===== config.mk =====
export PLATFORM = asap7
export DESIGN_NAME = vga_timing_gen
export DESIGN_NICKNAME = d
export VERILOG_FILES = /design/src/rtl/vga_timing_gen.sv
export SDC_FILE = /design/constraint.sdc
export NUM_CORES = 1
export LEC_CHECK = 0
export BUFFER_PORTS_ARGS = -buffer_cell BUFx2_ASAP7_75t_R
export CORE_UTILIZATION = 51
export CORNER = BC
export DETAILED_ROUTE_END_ITERATION = 8
export PLACE_DENSITY = 0.75
export SLEW_MARGIN = 10
export SYNTH_ARGS = -nofsm -noshare
export SYNTH_HDL_FRONTEND = slang
export SYNTH_SLANG_ARGS = --single-unit

===== constraint.sdc =====
# times in ps, capacitances in fF
create_clock -name vga_clk -period 290 [get_ports vga_clk]
set_input_delay 58 -clock vga_clk [delete_from_list [all_inputs] [get_ports vga_clk]]
set_output_delay 58 -clock vga_clk [all_outputs]
set_load 2 [all_outputs]

===== src/rtl/vga_timing_gen.sv =====
// 640x480@60 raster timing: pixel/line counters, visible-region flag, sync pulses
// delayed one cycle to match a registered colour stage, and a per-frame tick/counter.
module vga_timing_gen #(
  parameter int H_ACTIVE = 640,
  parameter int H_FP     = 16,
  parameter int H_SYNC   = 96,
  parameter int H_BP     = 48,
  parameter int V_ACTIVE = 480,
  parameter int V_FP     = 10,
  parameter int V_SYNC   = 2,
  parameter int V_BP     = 33
) (
  input  logic        vga_clk,
  input  logic        reset,
  output logic [9:0]  DrawX,
  output logic [9:0]  DrawY,
  output logic        blank,
  output logic        hs,
  output logic        vs,
  output logic        frame_tick,
  output logic [15:0] frame_count
);

  localparam int H_TOTAL = H_ACTIVE + H_FP + H_SYNC + H_BP;
  localparam int V_TOTAL = V_ACTIVE + V_FP + V_SYNC + V_BP;

  localparam logic [9:0] H_MAX      = 10'(H_TOTAL - 1);
  localparam logic [9:0] V_MAX      = 10'(V_TOTAL - 1);
  localparam logic [9:0] H_ACT      = 10'(H_ACTIVE);
  localparam logic [9:0] V_ACT      = 10'(V_ACTIVE);
  localparam logic [9:0] HS_FIRST   = 10'(H_ACTIVE + H_FP);
  localparam logic [9:0] HS_LAST    = 10'(H_ACTIVE + H_FP + H_SYNC - 1);
  localparam logic [9:0] VS_FIRST   = 10'(V_ACTIVE + V_FP);
  localparam logic [9:0] VS_LAST    = 10'(V_ACTIVE + V_FP + V_SYNC - 1);

  logic [9:0] h_next;
  logic [9:0] v_next;
  logic       tick_next;

  always_comb begin
    h_next = DrawX + 10'd1;
    v_next = DrawY;
    if (DrawX == H_MAX) begin
      h_next = 10'd0;
      v_next = (DrawY == V_MAX) ? 10'd0 : DrawY + 10'd1;
    end
    tick_next = (h_next == 10'd0) && (v_next == V_ACT);
  end

  // blank and frame_tick decode the next counter values so they line up with
  // DrawX/DrawY; hs/vs decode the current values so they trail by one cycle.
  always_ff @(posedge vga_clk or posedge reset) begin
    if (reset) begin
      DrawX       <= 10'd0;
      DrawY       <= 10'd0;
      blank       <= 1'b0;
      hs          <= 1'b1;
      vs          <= 1'b1;
      frame_tick  <= 1'b0;
      frame_count <= 16'd0;
    end else begin
      DrawX      <= h_next;
      DrawY      <= v_next;
      blank      <= (h_next < H_ACT) && (v_next < V_ACT);
      hs         <= !((DrawX >= HS_FIRST) && (DrawX <= HS_LAST));
      vs         <= !((DrawY >= VS_FIRST) && (DrawY <= VS_LAST));
      frame_tick <= tick_next;
      if (tick_next) frame_count <= frame_count + 16'd1;
    end
  end

endmodule


# ---- After elaboration in Yosys (flattened, before gate mapping)
# Cells that the tools add are included.
dict set report classes {
  magnitude_cmp 6
  mux 3
  reduce_logical 7
  addsub 3
  eq_ne 3
}
# cell count
set ops {}
lappend ops {{$mux 10} 3}
lappend ops {{$add 10x1->10 const B} 2}
lappend ops {{$eq 10x10->1 const B} 2}
lappend ops {{$add 16x1->16 const B} 1}
lappend ops {{$eq 10x9->1 const B} 1}
lappend ops {{$ge 10x10->1 const B} 1}
lappend ops {{$ge 10x9->1 const B} 1}
lappend ops {{$le 10x10->1 const B} 1}
lappend ops {{$le 10x9->1 const B} 1}
lappend ops {{$logic_not 10->1} 1}
lappend ops {{$lt 10x10->1 const B} 1}
lappend ops {{$lt 10x9->1 const B} 1}
lappend ops {{$logic_and 1x1->1} 4}
lappend ops {{$logic_not 1->1} 2}
dict set report word_totals {
  elab_cells 29
  input_bits 2
  reg_bits 40
  output_inout_bits 40
}

# ---- Depth between registers and ports, before layout
# Gate-level depths: netlist of the first run.
dict set report depth {
  ltp_word 5
  depth_mapped 10
  depth_no_buf 7
}

# ---- Worst setup path after synthesis of the first run
# OpenSTA, ideal clock, no wires.
dict set report synth_timing {
  path_kind {register -> register}
  start {reg DrawX[0]}
  end {reg frame_count[2]}
  arrival_time_ps 274.7
  n_path_buf 3
  path_stages_with_launch 11
  setup_time_ps 15.3
  required_ps 274.7
  path_slack_ps 0.0
  synth_period_minus_slack_ps 290.0
  cell_sequence {DFFASRHQNx1 OR5x1 BUFx3 OR4x1 OA22x2 OA21x2 BUFx6f OR5x2 BUFx6f OR4x1 XNOR2x1}
}
dict set report synth_between {
  elab_chain_cells 4
  elab_cells_between_ends 7
  cone_classes {add/sub (1); eq/ne (2); mux (2); reduce/logical (2)}
}
# element line
set synth_rtl {}
lappend synth_rtl {{from (decl)} 15} ;# output logic [9:0] DrawX,
lappend synth_rtl {{from (signal assigned)} 62} ;# DrawX <= h_next;
lappend synth_rtl {{$add 10x1->10 or $eq 10x10->1 (tied branches)} {41, 43}}
lappend synth_rtl {{$mux 10 (*)} 43} ;# if (DrawX == H_MAX) begin
lappend synth_rtl {{net h_next[9]} 36} ;# logic [9:0] h_next;
lappend synth_rtl {{$logic_not 10->1 (*)} 47} ;# tick_next = (h_next == 10'd0) && (v_next == V_ACT);
lappend synth_rtl {{$logic_and 1x1->1 (*)} 47}
lappend synth_rtl {{to (signal assigned)} 68} ;# if (tick_next) frame_count <= frame_count + 16'd1;
lappend synth_rtl {{to (decl)} 21} ;# output logic [15:0] frame_count
# The timed path passes the listed nets; every way through them passes the cells marked *.
# A chain may end at the register's enable or synchronous reset.

# ---- Worst setup path after layout of the first run
dict set report layout_timing {
  start {reg DrawY[2]}
  end {reg frame_count[1]}
}
dict set report layout_between {
  elab_chain_cells 5
  elab_cells_between_ends 6
  cone_classes {add/sub (1); eq/ne (2); mux (2); reduce/logical (1)}
}
# element line
set layout_rtl {}
lappend layout_rtl {{from (decl)} 16} ;# output logic [9:0] DrawY,
lappend layout_rtl {{from (signal assigned)} 63} ;# DrawY <= v_next;
lappend layout_rtl {{$add 10x1->10 or $eq 10x10->1 (tied branches)} 45} ;# v_next = (DrawY == V_MAX) ? 10'd0 : DrawY + 10'd1;
lappend layout_rtl {{$mux 10} 45}
lappend layout_rtl {{$mux 10 (*)} 43}
lappend layout_rtl {{$eq 10x9->1 (*)} 47}
lappend layout_rtl {{$logic_and 1x1->1 (*)} 47}
# Mark *: on every way between the ends. The rest lies on a longest branch, timed or not.

==> flow_summary.yaml, run 1 <==
run_status:
  run_status: "complete, no violations"
critical_path:
  timing.rr.start: "DrawY[2]$_DFF_PP0_"
  worstPathArrival_ps: 315
  crit_slowest_cell: "DFFASRHQNx1"
  path_cells: "BUFx3 -> OR4x1 -> OR2x2 -> OA31x2 -> OR4x1 -> OR5x2 -> BUFx6f -> BUFx3 -> OR3x1 -> XNOR2x2"
  reg2regPathDepth: 10
  critPathMaxStageDelay_ps: 47
  worstPathRequired_ps: 318
  r2r_end: "frame_count[1]$_DFFE_PP0P_"
  critPathLaunchType: "flip-flop"
  ff2ff_setup_slack_ps: 3
  path_class: "flip-flop to flip-flop"
  crit_fanout: 5
  critPathCaptureType: "flip-flop"
sta:
  worst_pin_slew_ps: 109
  slew_headroom: 0.658
  hold_viol: 0
  whs_ps: 36.7
  skew_ps: 3.65
  finalCritPeriodShare: 0.990
  setup-violations-final: 0
  fin_ws_ps: 2.98
  drv_slew: 0
  fmaxAchievable_mhz: 3480
  period_minus_slack_ps: 287
job:
  maxCapViolCount: 0
detailed_routing:
  viasPerCell: 6.21
  wl_um: 649
  postRouteAntennaNets: 0
  dr_total_vias: 2507
  wl_per_cell_um: 1.61
  drcViolationCount: 0
  drtIter0Drc: 49
  drt-pass1-iter-count: 3
global_routing:
  grt_pass1_vias: 2258
  grt_pass1_wl_um: 1040
  grt_max_degree: 18
  grtUsageTotal: 0.0802
  gr-total-overflow: 0
cts:
  clkTransAtPathRegs_ps: 29
  clockBufferDepth: 2
  htreeDepth: 2
  tritoncts: "done"
  clkLatencyLatePin_ps: 40
  root_buffer: "BUFx2"
  cts_sinks: 40
  cts-buffers-inserted: 5
die:
  initial_core_util: 0.525
  dieWidth_um: 10.0
  rows: 29
  coreArea_um2: 62.6
  io_pins: 42
  die_h_um: 10.0
  die_area_um2: 101
finish:
  final_cell_count_no_fill: 404
  fill_cells: 357
  area_growth_pct: 31.6
  drive_gt1_frac: 0.396
  nets: 347
  num_antenna_cells: 0
  regArea_um2: 15.2
  multi_input_area_um2: 15.0
worst_hold_path:
  hold_path.class: "input port to asynchronous set/reset pin"
logic_synthesis:
  syn_inst: 224
  synth_largest_area_cell: "DFFASRHQNx1"
  synth_top_area_frac: 0.461
  syn_area_um2: 32.9
  yosys.cell_types.count: 32
  synth-seq-cells: 40
  avgSynthCellArea_um2: 0.147
  yosysSeqAreaShare: 0.461
  synth_area_leaders: "DFFASRHQNx1 (46%), XNOR2x2 (7.8%), OR4x1 (6.2%)"
  yosysWarnings: 1
  postSynth.asyncResetShare: 1.00
  ys.flop_type: "DFFASRHQNx1"
power_and_ir_drop:
  power_leakage_nw: 26.2
  ir_worst_vdd_v: 0.00212
  p_per_area_nw_per_um2: 5730
placed_design:
  dpl.hpwl_um: 498
  place_congestion: 0.569
  placedCellCount: 385
  post-place-ws_ps: -4.28
  port_buffers: 41
==> critical path: cells and delay by family, from the launching register on <==
family	cells	cell delay [ps]
and+or+nand+nor	5	139
DFF	1	47
buffers and inverters	3	46
xor gates and xnor gates	1	22
AOI/OAI and AO/OA	1	19
==> Yosys cell counts, types with 2 or more instances <==
cell type and number:
BUFx3 2, XNOR2x2 16, OR5x1 6, XNOR2x1 9, INVx1 40, DFFASRHQNx1 40, INVx2 3, OA21x2 5
AND3x1 8, OAI21x1 3, AOI211x1 3, BUFx6f 2, NAND2x1 4, AND4x1 3, BUFx2 5, OR4x1 20
NOR2x1 7, AO21x1 6, AND5x1 3, OR2x2 5, OR3x1 17, AND2x2 7
==> through the flow <==
| stage | power [mW] | TNS [ps] | area [um^2] | util |
|---|---|---|---|---|
| floorplan | 0.133 | 0 | 34.6 | - |
| global route | 0.256 | -0.937 | 43.3 | 0.692 |
| CTS | 0.248 | 0 | 42.3 | 0.676 |
| detailed placement | 0.135 | -7.64 | 41.3 | 0.661 |
| finish | 0.248 | 0 | 43.3 | 0.692 |
| global placement | 0.135 | -0.994 | 41.3 | 0.661 |
==> worst max path at each step <==
stage	startpoint	slack, ps	to
5_1_grt	DrawY[2]$_DFF_PP0_	-0.6	frame_count[1]$_DFFE_PP0P_
3_3_place_gp	DrawX[1]$_DFF_PP0_	-0.5	frame_count[15]$_DFFE_PP0P_
6_report	DrawY[2]$_DFF_PP0_	3	frame_count[1]$_DFFE_PP0P_
2_1_floorplan	DrawX[0]$_DFF_PP0_	3	frame_count[2]$_DFFE_PP0P_
4_1_cts	DrawX[1]$_DFF_PP0_	0.9	frame_count[13]$_DFFE_PP0P_
3_5_place_dp	DrawX[1]$_DFF_PP0_	-4	frame_count[13]$_DFFE_PP0P_
==> flip-flops by register name (all words and copies together) (netlist names) <==
register and count:
DrawX 10, DrawY 10, blank 1, frame_count 16, frame_tick 1, hs 1, vs 1
==> cell type report <==
class / count / area share
inverters: 44 / 0.0462
flip-flops and latches: 40 / 0.350
multi-input cells: 130 / 0.348
clock buffers: 7 / 0.0142
clock inverters: 1 / 0.00202
well taps: 58 / 0.0391
tie cells: 40 / 0.0404
repair buffers: 84 / 0.160
==> metal layers <==
layer,global-route usage,vias to the layer above,wire length (um)
M5,0.0285,0,24
M7,0,-,0
M4,0.0278,28,67
M3,0.163,169,323
M1,-,936,-
M2,0.174,1374,234
M6,0,0,0
==> what timing repair did <==
item                                    in CTS  in global routing
pin swaps                                    1                  7
setup buffers                                3                  8
resized for setup                            0                  4
hold buffers                                 0                  0
endpoints found under the setup margin       6                 11
==> cells in the final DEF (no fill, tap or decap), drive strengths merged <==
| cell | instances |
|---|---|
| AND2 | 7 |
| AND3 | 8 |
| AND4 | 3 |
| AND5 | 3 |
| AO21 | 6 |
| AO32 | 1 |
| AOI211 | 3 |
| AOI22 | 1 |
| BUF | 91 |
| DFFASRHQN | 40 |
| INV | 45 |
| NAND2 | 4 |
| NOR2 | 7 |
| NOR3 | 1 |
| OA21 | 5 |
| OA211 | 1 |
| OA22 | 1 |
| OA31 | 1 |
| OAI21 | 3 |
| OR2 | 5 |
| OR3 | 17 |
| OR4 | 20 |
| OR5 | 7 |
| TIEHI | 40 |
| XNOR2 | 25 |
| XOR2 | 1 |
==> logic make-up (layout without fill, tap and decap cells) <==
| logic type | count (synthesis) | count (layout) | share of synthesized area |
|---|---|---|---|
| flip-flops | 40 | 40 | 0.461 |
| AO/OA/AOI/OAI | 22 | 22 | 0.0807 |
| AND/OR/NAND/NOR | 82 | 82 | 0.240 |
| buffers and inverters | 53 | 136 | 0.0860 |
| other | 1 | 40 | 0.00133 |
| XOR/XNOR | 26 | 26 | 0.131 |
==> report_power, final <==
part           switching [mW]  internal (mW)  leakage, nW  total [mW]
Sequential                  0          0.121         4.17       0.121
Combinational         0.00936        0.00101         21.5      0.0104
Clock                  0.0711         0.0455        0.478       0.117
Total                  0.0805          0.168         26.2       0.248
Note: power is estimated with default switching activity, not from simulation.
==> run 2: changes to the inputs <==
--- a/config.mk
+++ b/config.mk
@@ -6,10 +6,12 @@
 export NUM_CORES = 1
 export LEC_CHECK = 0
 export BUFFER_PORTS_ARGS = -buffer_cell BUFx2_ASAP7_75t_R
-export CORE_UTILIZATION = 51
+export CELL_PAD_IN_SITES_DETAIL_PLACEMENT = 0
+export CELL_PAD_IN_SITES_GLOBAL_PLACEMENT = 1
+export CORE_UTILIZATION = 46
 export CORNER = BC
 export DETAILED_ROUTE_END_ITERATION = 8
-export PLACE_DENSITY = 0.75
+export PLACE_DENSITY = 0.8
 export SLEW_MARGIN = 10
 export SYNTH_ARGS = -nofsm -noshare
 export SYNTH_HDL_FRONTEND = slang
==> constraint.sdc (replaced) <==
# times in ps, capacitances in fF
create_clock -name vga_clk -period 324 [get_ports vga_clk]
set_input_delay 64.8 -clock vga_clk [delete_from_list [all_inputs] [get_ports vga_clk]]
set_output_delay 64.8 -clock vga_clk [all_outputs]
set_load 2 [all_outputs]
==> flow_summary.yaml, run 2 (synthesis results as in run 1) <==
run_status:
  run_status: "complete, no violations"
placed_design:
  post-place-ws_ps: 16.2
  dpl.hpwl_um: 478
  port_buffers: 41
  place_congestion: 0.569
finish:
  reg_top3: "frame_count (16), DrawX (10), DrawY (10)"
  drive_gt1_frac: 0.325
  regArea_um2: 15.2
  nets: 315
  area_growth_pct: 22.4
  multi_input_area_um2: 14.8
  mostFrequentLayoutCells: "BUFx2 (47), DFFASRHQNx1 (40), TIEHIx1 (40), INVx1 (40), OR4x1 (20)"
  largest_reg_flops: 16
  num_antenna_cells: 0
  top_register: "frame_count"
  final_common_cell: "BUFx2"
  fill_cells: 408
  final_util: 0.571
global_routing:
  grt_pass1_wl_um: 1020
  grt_pass1_vias: 2182
  grtUsageTotal: 0.0718
  gr-total-overflow: 0
  grt_max_degree: 19
critical_path:
  critPathLaunchType: "flip-flop"
  ff2ff_setup_slack_ps: 10
  worstPathRequired_ps: 353
  critPathCaptureType: "flip-flop"
  worstPathArrival_ps: 343
  crit_fanout: 16
  path_class: "flip-flop to flip-flop"
sta:
  slew_headroom: 0.621
  finalCritPeriodShare: 0.968
  setup-violations-final: 0
  fin_ws_ps: 10.5
  fmaxAchievable_mhz: 3190
  grt_setup_unrepaired: "no"
  period_minus_slack_ps: 314
  skew_ps: 3.36
  worst_pin_slew_ps: 121
  whs_ps: 41.8
  hold_viol: 0
  drv_slew: 0
  setup_tns_ps: 0
cts:
  cts-buffers-inserted: 5
  root_buffer: "BUFx2"
  clockBufferDepth: 2
  cts_setup_buffers: 0
  clkTransAtPathRegs_ps: 28
  ctsHoldBuffers: 0
  tritoncts: "done"
  htreeDepth: 2
  clkLatencyLatePin_ps: 39
  cts_sinks: 40
  cts-resized-gates: 0
detailed_routing:
  viasPerCell: 6.13
  dr_total_vias: 2304
  wl_per_cell_um: 1.63
  drt-pass1-iter-count: 3
  drtIter0Drc: 62
  wl_um: 611
  drcViolationCount: 0
  postRouteAntennaNets: 0
die:
  io_pins: 42
  die_h_um: 10.5
  rows: 31
  initial_core_util: 0.466
  coreArea_um2: 70.5
  dieWidth_um: 10.5
  die_area_um2: 109
worst_hold_path:
  hold_path.class: "flip-flop to flip-flop"
power_and_ir_drop:
  power_mw: 0.227
  p_per_area_nw_per_um2: 5640
  ir_worst_vdd_v: 0.00213
  power_leakage_nw: 21.1
job:
  maxCapViolCount: 0
run 2: area by class of cell:
type	instances	share of cell area
repair buffers	52	0.0982
well taps	62	0.0449
clock inverters	1	0.00181
inverters	44	0.0496
flip-flops and latches	40	0.377
multi-input cells	130	0.369
tie cells	40	0.0435
clock buffers	7	0.0167
run 2: where the power goes:
group | internal (mW) | leakage, nW | total [mW] | switching [mW]
Combinational | 0.000909 | 16.4 | 0.00918 | 0.00825
Sequential | 0.108 | 4.17 | 0.108 | 0
Clock | 0.0474 | 0.538 | 0.109 | 0.0619
run 2: path summary, 6_finish.rpt:
path / start / endpoint / cells past startpoint
hold / removal: frame_count[15]$_DFFE_PP0P_ / frame_count[15]$_DFFE_PP0P_ / 2
setup / recovery: DrawX[1]$_DFF_PP0_ / frame_count[6]$_DFFE_PP0P_ / 7
setup reg to reg: DrawX[1]$_DFF_PP0_ / frame_count[6]$_DFFE_PP0P_ / 7
hold reg to reg: frame_count[15]$_DFFE_PP0P_ / frame_count[15]$_DFFE_PP0P_ / 2
max in group asynchronous: reset / DrawX[8]$_DFF_PP0_ / 3
min in group asynchronous: reset / frame_count[5]$_DFFE_PP0P_ / 2
run 2: through the flow:
stage	instances	cell area, um^2
finish	376	40.3
detailed placement	368	39.5
floorplan	263	34.6
CTS	376	40.3
global route	376	40.3
global placement	368	39.5
run 2: worst max-delay path, stage by stage (launching register included):
cell and delay, ps:
DFFASRHQNx1 60, OR5x1 52, INVx1 23, AND4x1 34
NOR3x1 15, OR3x1 49, OR5x1 41, XNOR2x2 22
run 2: layer usage:
metal  GRT usage  vias up  wire [um]
M1             -      874          -
M2         0.156     1269        223
M3         0.148      136        308
M4        0.0272       25         59
M5        0.0203        0         19
M6             0        0          0
M7             0        -          0
==> run 3: changes to the inputs <==
--- a/config.mk
+++ b/config.mk
@@ -5,13 +5,15 @@
 export SDC_FILE = /design/constraint.sdc
 export NUM_CORES = 1
 export LEC_CHECK = 0
+export ABC_AREA = 1
 export BUFFER_PORTS_ARGS = -buffer_cell BUFx2_ASAP7_75t_R
 export CELL_PAD_IN_SITES_DETAIL_PLACEMENT = 0
 export CELL_PAD_IN_SITES_GLOBAL_PLACEMENT = 1
-export CORE_UTILIZATION = 46
+export CORE_UTILIZATION = 47
 export CORNER = BC
 export DETAILED_ROUTE_END_ITERATION = 8
 export PLACE_DENSITY = 0.8
+export SKIP_CTS_REPAIR_TIMING = 1
 export SLEW_MARGIN = 10
 export SYNTH_ARGS = -nofsm -noshare
 export SYNTH_HDL_FRONTEND = slang
==> flow_summary.yaml, run 3 <==
critical_path:
  path_class: "flip-flop to flip-flop"
  cp-startpoint: "DrawX[0]$_DFF_PP0_"
  crit_slowest_cell: "DFFASRHQNx1"
  crit_fanout: 14
  timing.rr.start: "DrawX[0]$_DFF_PP0_"
  path_cells: "NOR2x2 -> NAND2x2 -> NOR2x2 -> NAND2x2 -> NAND2x1 -> OAI21x1 -> INVx1 -> NAND2x2 -> NOR2x2 -> NAND3x2 -> XOR2x2"
  worstPathRequired_ps: 352
  cp_num_buf_inv: 1
  critPathCaptureType: "flip-flop"
  critPathLaunchType: "flip-flop"
  critPathTopFamily: "simple AND/OR/NAND/NOR gates"
  worstPathArrival_ps: 334
  critPathMaxStageDelay_ps: 58
cts:
  htreeDepth: 2
  clockBufferDepth: 2
  cts-buffers-inserted: 5
  root_buffer: "BUFx2"
  tritoncts: "done"
  clkTransAtPathRegs_ps: 28
  cts_sinks: 40
  clkLatencyLatePin_ps: 41
finish:
  final_common_cell: "INVx1"
  nets: 407
  drive_gt1_frac: 0.333
  top_register: "frame_count"
  area_growth_pct: 15.8
  reg_top3: "frame_count (16), DrawX (10), DrawY (10)"
  largest_reg_flops: 16
  mostFrequentLayoutCells: "INVx1 (48), BUFx2 (46), DFFASRHQNx1 (40), TIEHIx1 (40), NOR2x1 (36)"
  num_antenna_cells: 0
die:
  rows: 35
  initial_core_util: 0.486
  io_pins: 42
  die_h_um: 11.7
  die_area_um2: 137
  coreArea_um2: 91.3
  dieWidth_um: 11.7
sta:
  period_minus_slack_ps: 306
  setup_tns_ps: 0
  setup-violations-final: 0
  fmaxAchievable_mhz: 3270
  worst_pin_slew_ps: 93.0
  finalCritPeriodShare: 0.944
  grt_setup_unrepaired: "no"
  hold_viol: 0
  slew_headroom: 0.709
  drv_slew: 0
  skew_ps: 4.68
  whs_ps: 42.3
detailed_routing:
  routed.top_layer: "M5"
  wl_um: 730
  viasPerCell: 5.88
  wirelength_m2_um: 294
  wl_m3_um: 360
  drt-pass1-iter-count: 2
  m4WireLength_um: 56
  postRouteAntennaNets: 0
  drtIter0Drc: 41
  drcViolationCount: 0
  wl_per_cell_um: 1.53
  dr_total_vias: 2799
logic_synthesis:
  synth_top_area_frac: 0.342
  synth_area_leaders: "DFFASRHQNx1 (34%), XOR2x2 (8.3%), NOR2x1 (7.1%)"
  syn_inst: 317
  synth_largest_area_cell: "DFFASRHQNx1"
  avgSynthCellArea_um2: 0.140
  yosys.cell_types.count: 32
  ys.flop_type: "DFFASRHQNx1"
  yosys-top-cells-count: "INVx1 (48), DFFASRHQNx1 (40), NOR2x1 (36)"
  yosysWarnings: 1
  yosysSeqAreaShare: 0.342
  syn_area_um2: 44.4
  yosysMostFrequentCell: "INVx1"
  synth-seq-cells: 40
  postSynth.asyncResetShare: 1.00
placed_design:
  port_buffers: 41
  dpl.hpwl_um: 570
  place_congestion: 0.530
run_status:
  run_status: "complete, no violations"
worst_hold_path:
  hold_path.class: "flip-flop to flip-flop"
  hold_start: "DrawX[0]$_DFF_PP0_"
global_routing:
  gr-total-overflow: 0
  grt_pass1_vias: 2629
  grtUsageTotal: 0.0676
  grt_pass1_wl_um: 1220
  grt_max_degree: 41
job:
  maxCapViolCount: 0
power_and_ir_drop:
  power_leakage_nw: 28.5
  p_per_area_nw_per_um2: 4480
  ir_worst_vdd_v: 0.00191
## run 3: cell count changes after synthesis, moves of 9 or more
cell and change:
AOI21x1 +26, NAND2x1 +28, NAND3x1 +10, NOR2x1 +29, NOR2x2 +21, OAI21x1 +17, OR3x1 -16, OR4x1 -18
XNOR2x1 -9, XNOR2x2 -16, XOR2x2 +22
## run 3: per-stage QoR
stage	cell area (um^2)	util	cells	worst slack (ps)	total power, mW
2_1_floorplan	46.1	-	356	55.0	0.119
3_3_place_gp	50.1	0.549	462	20.0	0.121
3_5_place_dp	50.1	0.549	462	16.3	0.121
4_1_cts	50.9	0.557	470	12.5	0.233
5_1_grt	51.4	0.563	476	4.09	0.238
6_report	51.4	0.563	476	18.0	0.230
## run 3: worst paths after layout
check                                               to  slack (ps)  depth (start not counted)
setup / recovery            frame_count[0]$_DFFE_PP0P_          18                         11
hold / removal                      DrawX[0]$_DFF_PP0_          42                          0
setup reg to reg            frame_count[0]$_DFFE_PP0P_          18                         11
hold reg to reg                     DrawX[0]$_DFF_PP0_          42                          0
max in group asynchronous                 vs$_DFF_PP1_         226                          3
min in group asynchronous  frame_count[12]$_DFFE_PP0P_          49                          3
## run 3: power by group
part / leakage [nW] / internal (mW) / switching [mW] / total (mW)
sequential: 4.17 / 0.108 / 0 / 0.108
clock: 0.560 / 0.0458 / 0.0671 / 0.113
combinational: 23.7 / 0.000569 / 0.00812 / 0.00871
## run 3: routing by layer
metal | up-vias | global-route usage
M6 | 0 | 0
M5 | 0 | 0.0137
M3 | 108 | 0.133
M1 | 1106 | -
M4 | 26 | 0.0220
M2 | 1559 | 0.161
M7 | - | 0
## run 3: cell type report
class                      count  area, um^2
sequential                    40        15.2
tie                           40        1.75
inverter                      59        2.76
timing repair buffer          51        3.86
clock inverter                 2       0.160
tap                           70        2.04
clock buffer                   6       0.598
multi-input combinational    208        25.1
fill                         500        39.9
## run 3: kinds of logic after synthesis
group                  share of synthesized area
AO/OA/AOI/OAI                              0.140
XOR/XNOR                                  0.0831
buffers and inverters                     0.0926
flip-flops                                 0.342
other                                   0.000986
AND/OR/NAND/NOR                            0.341
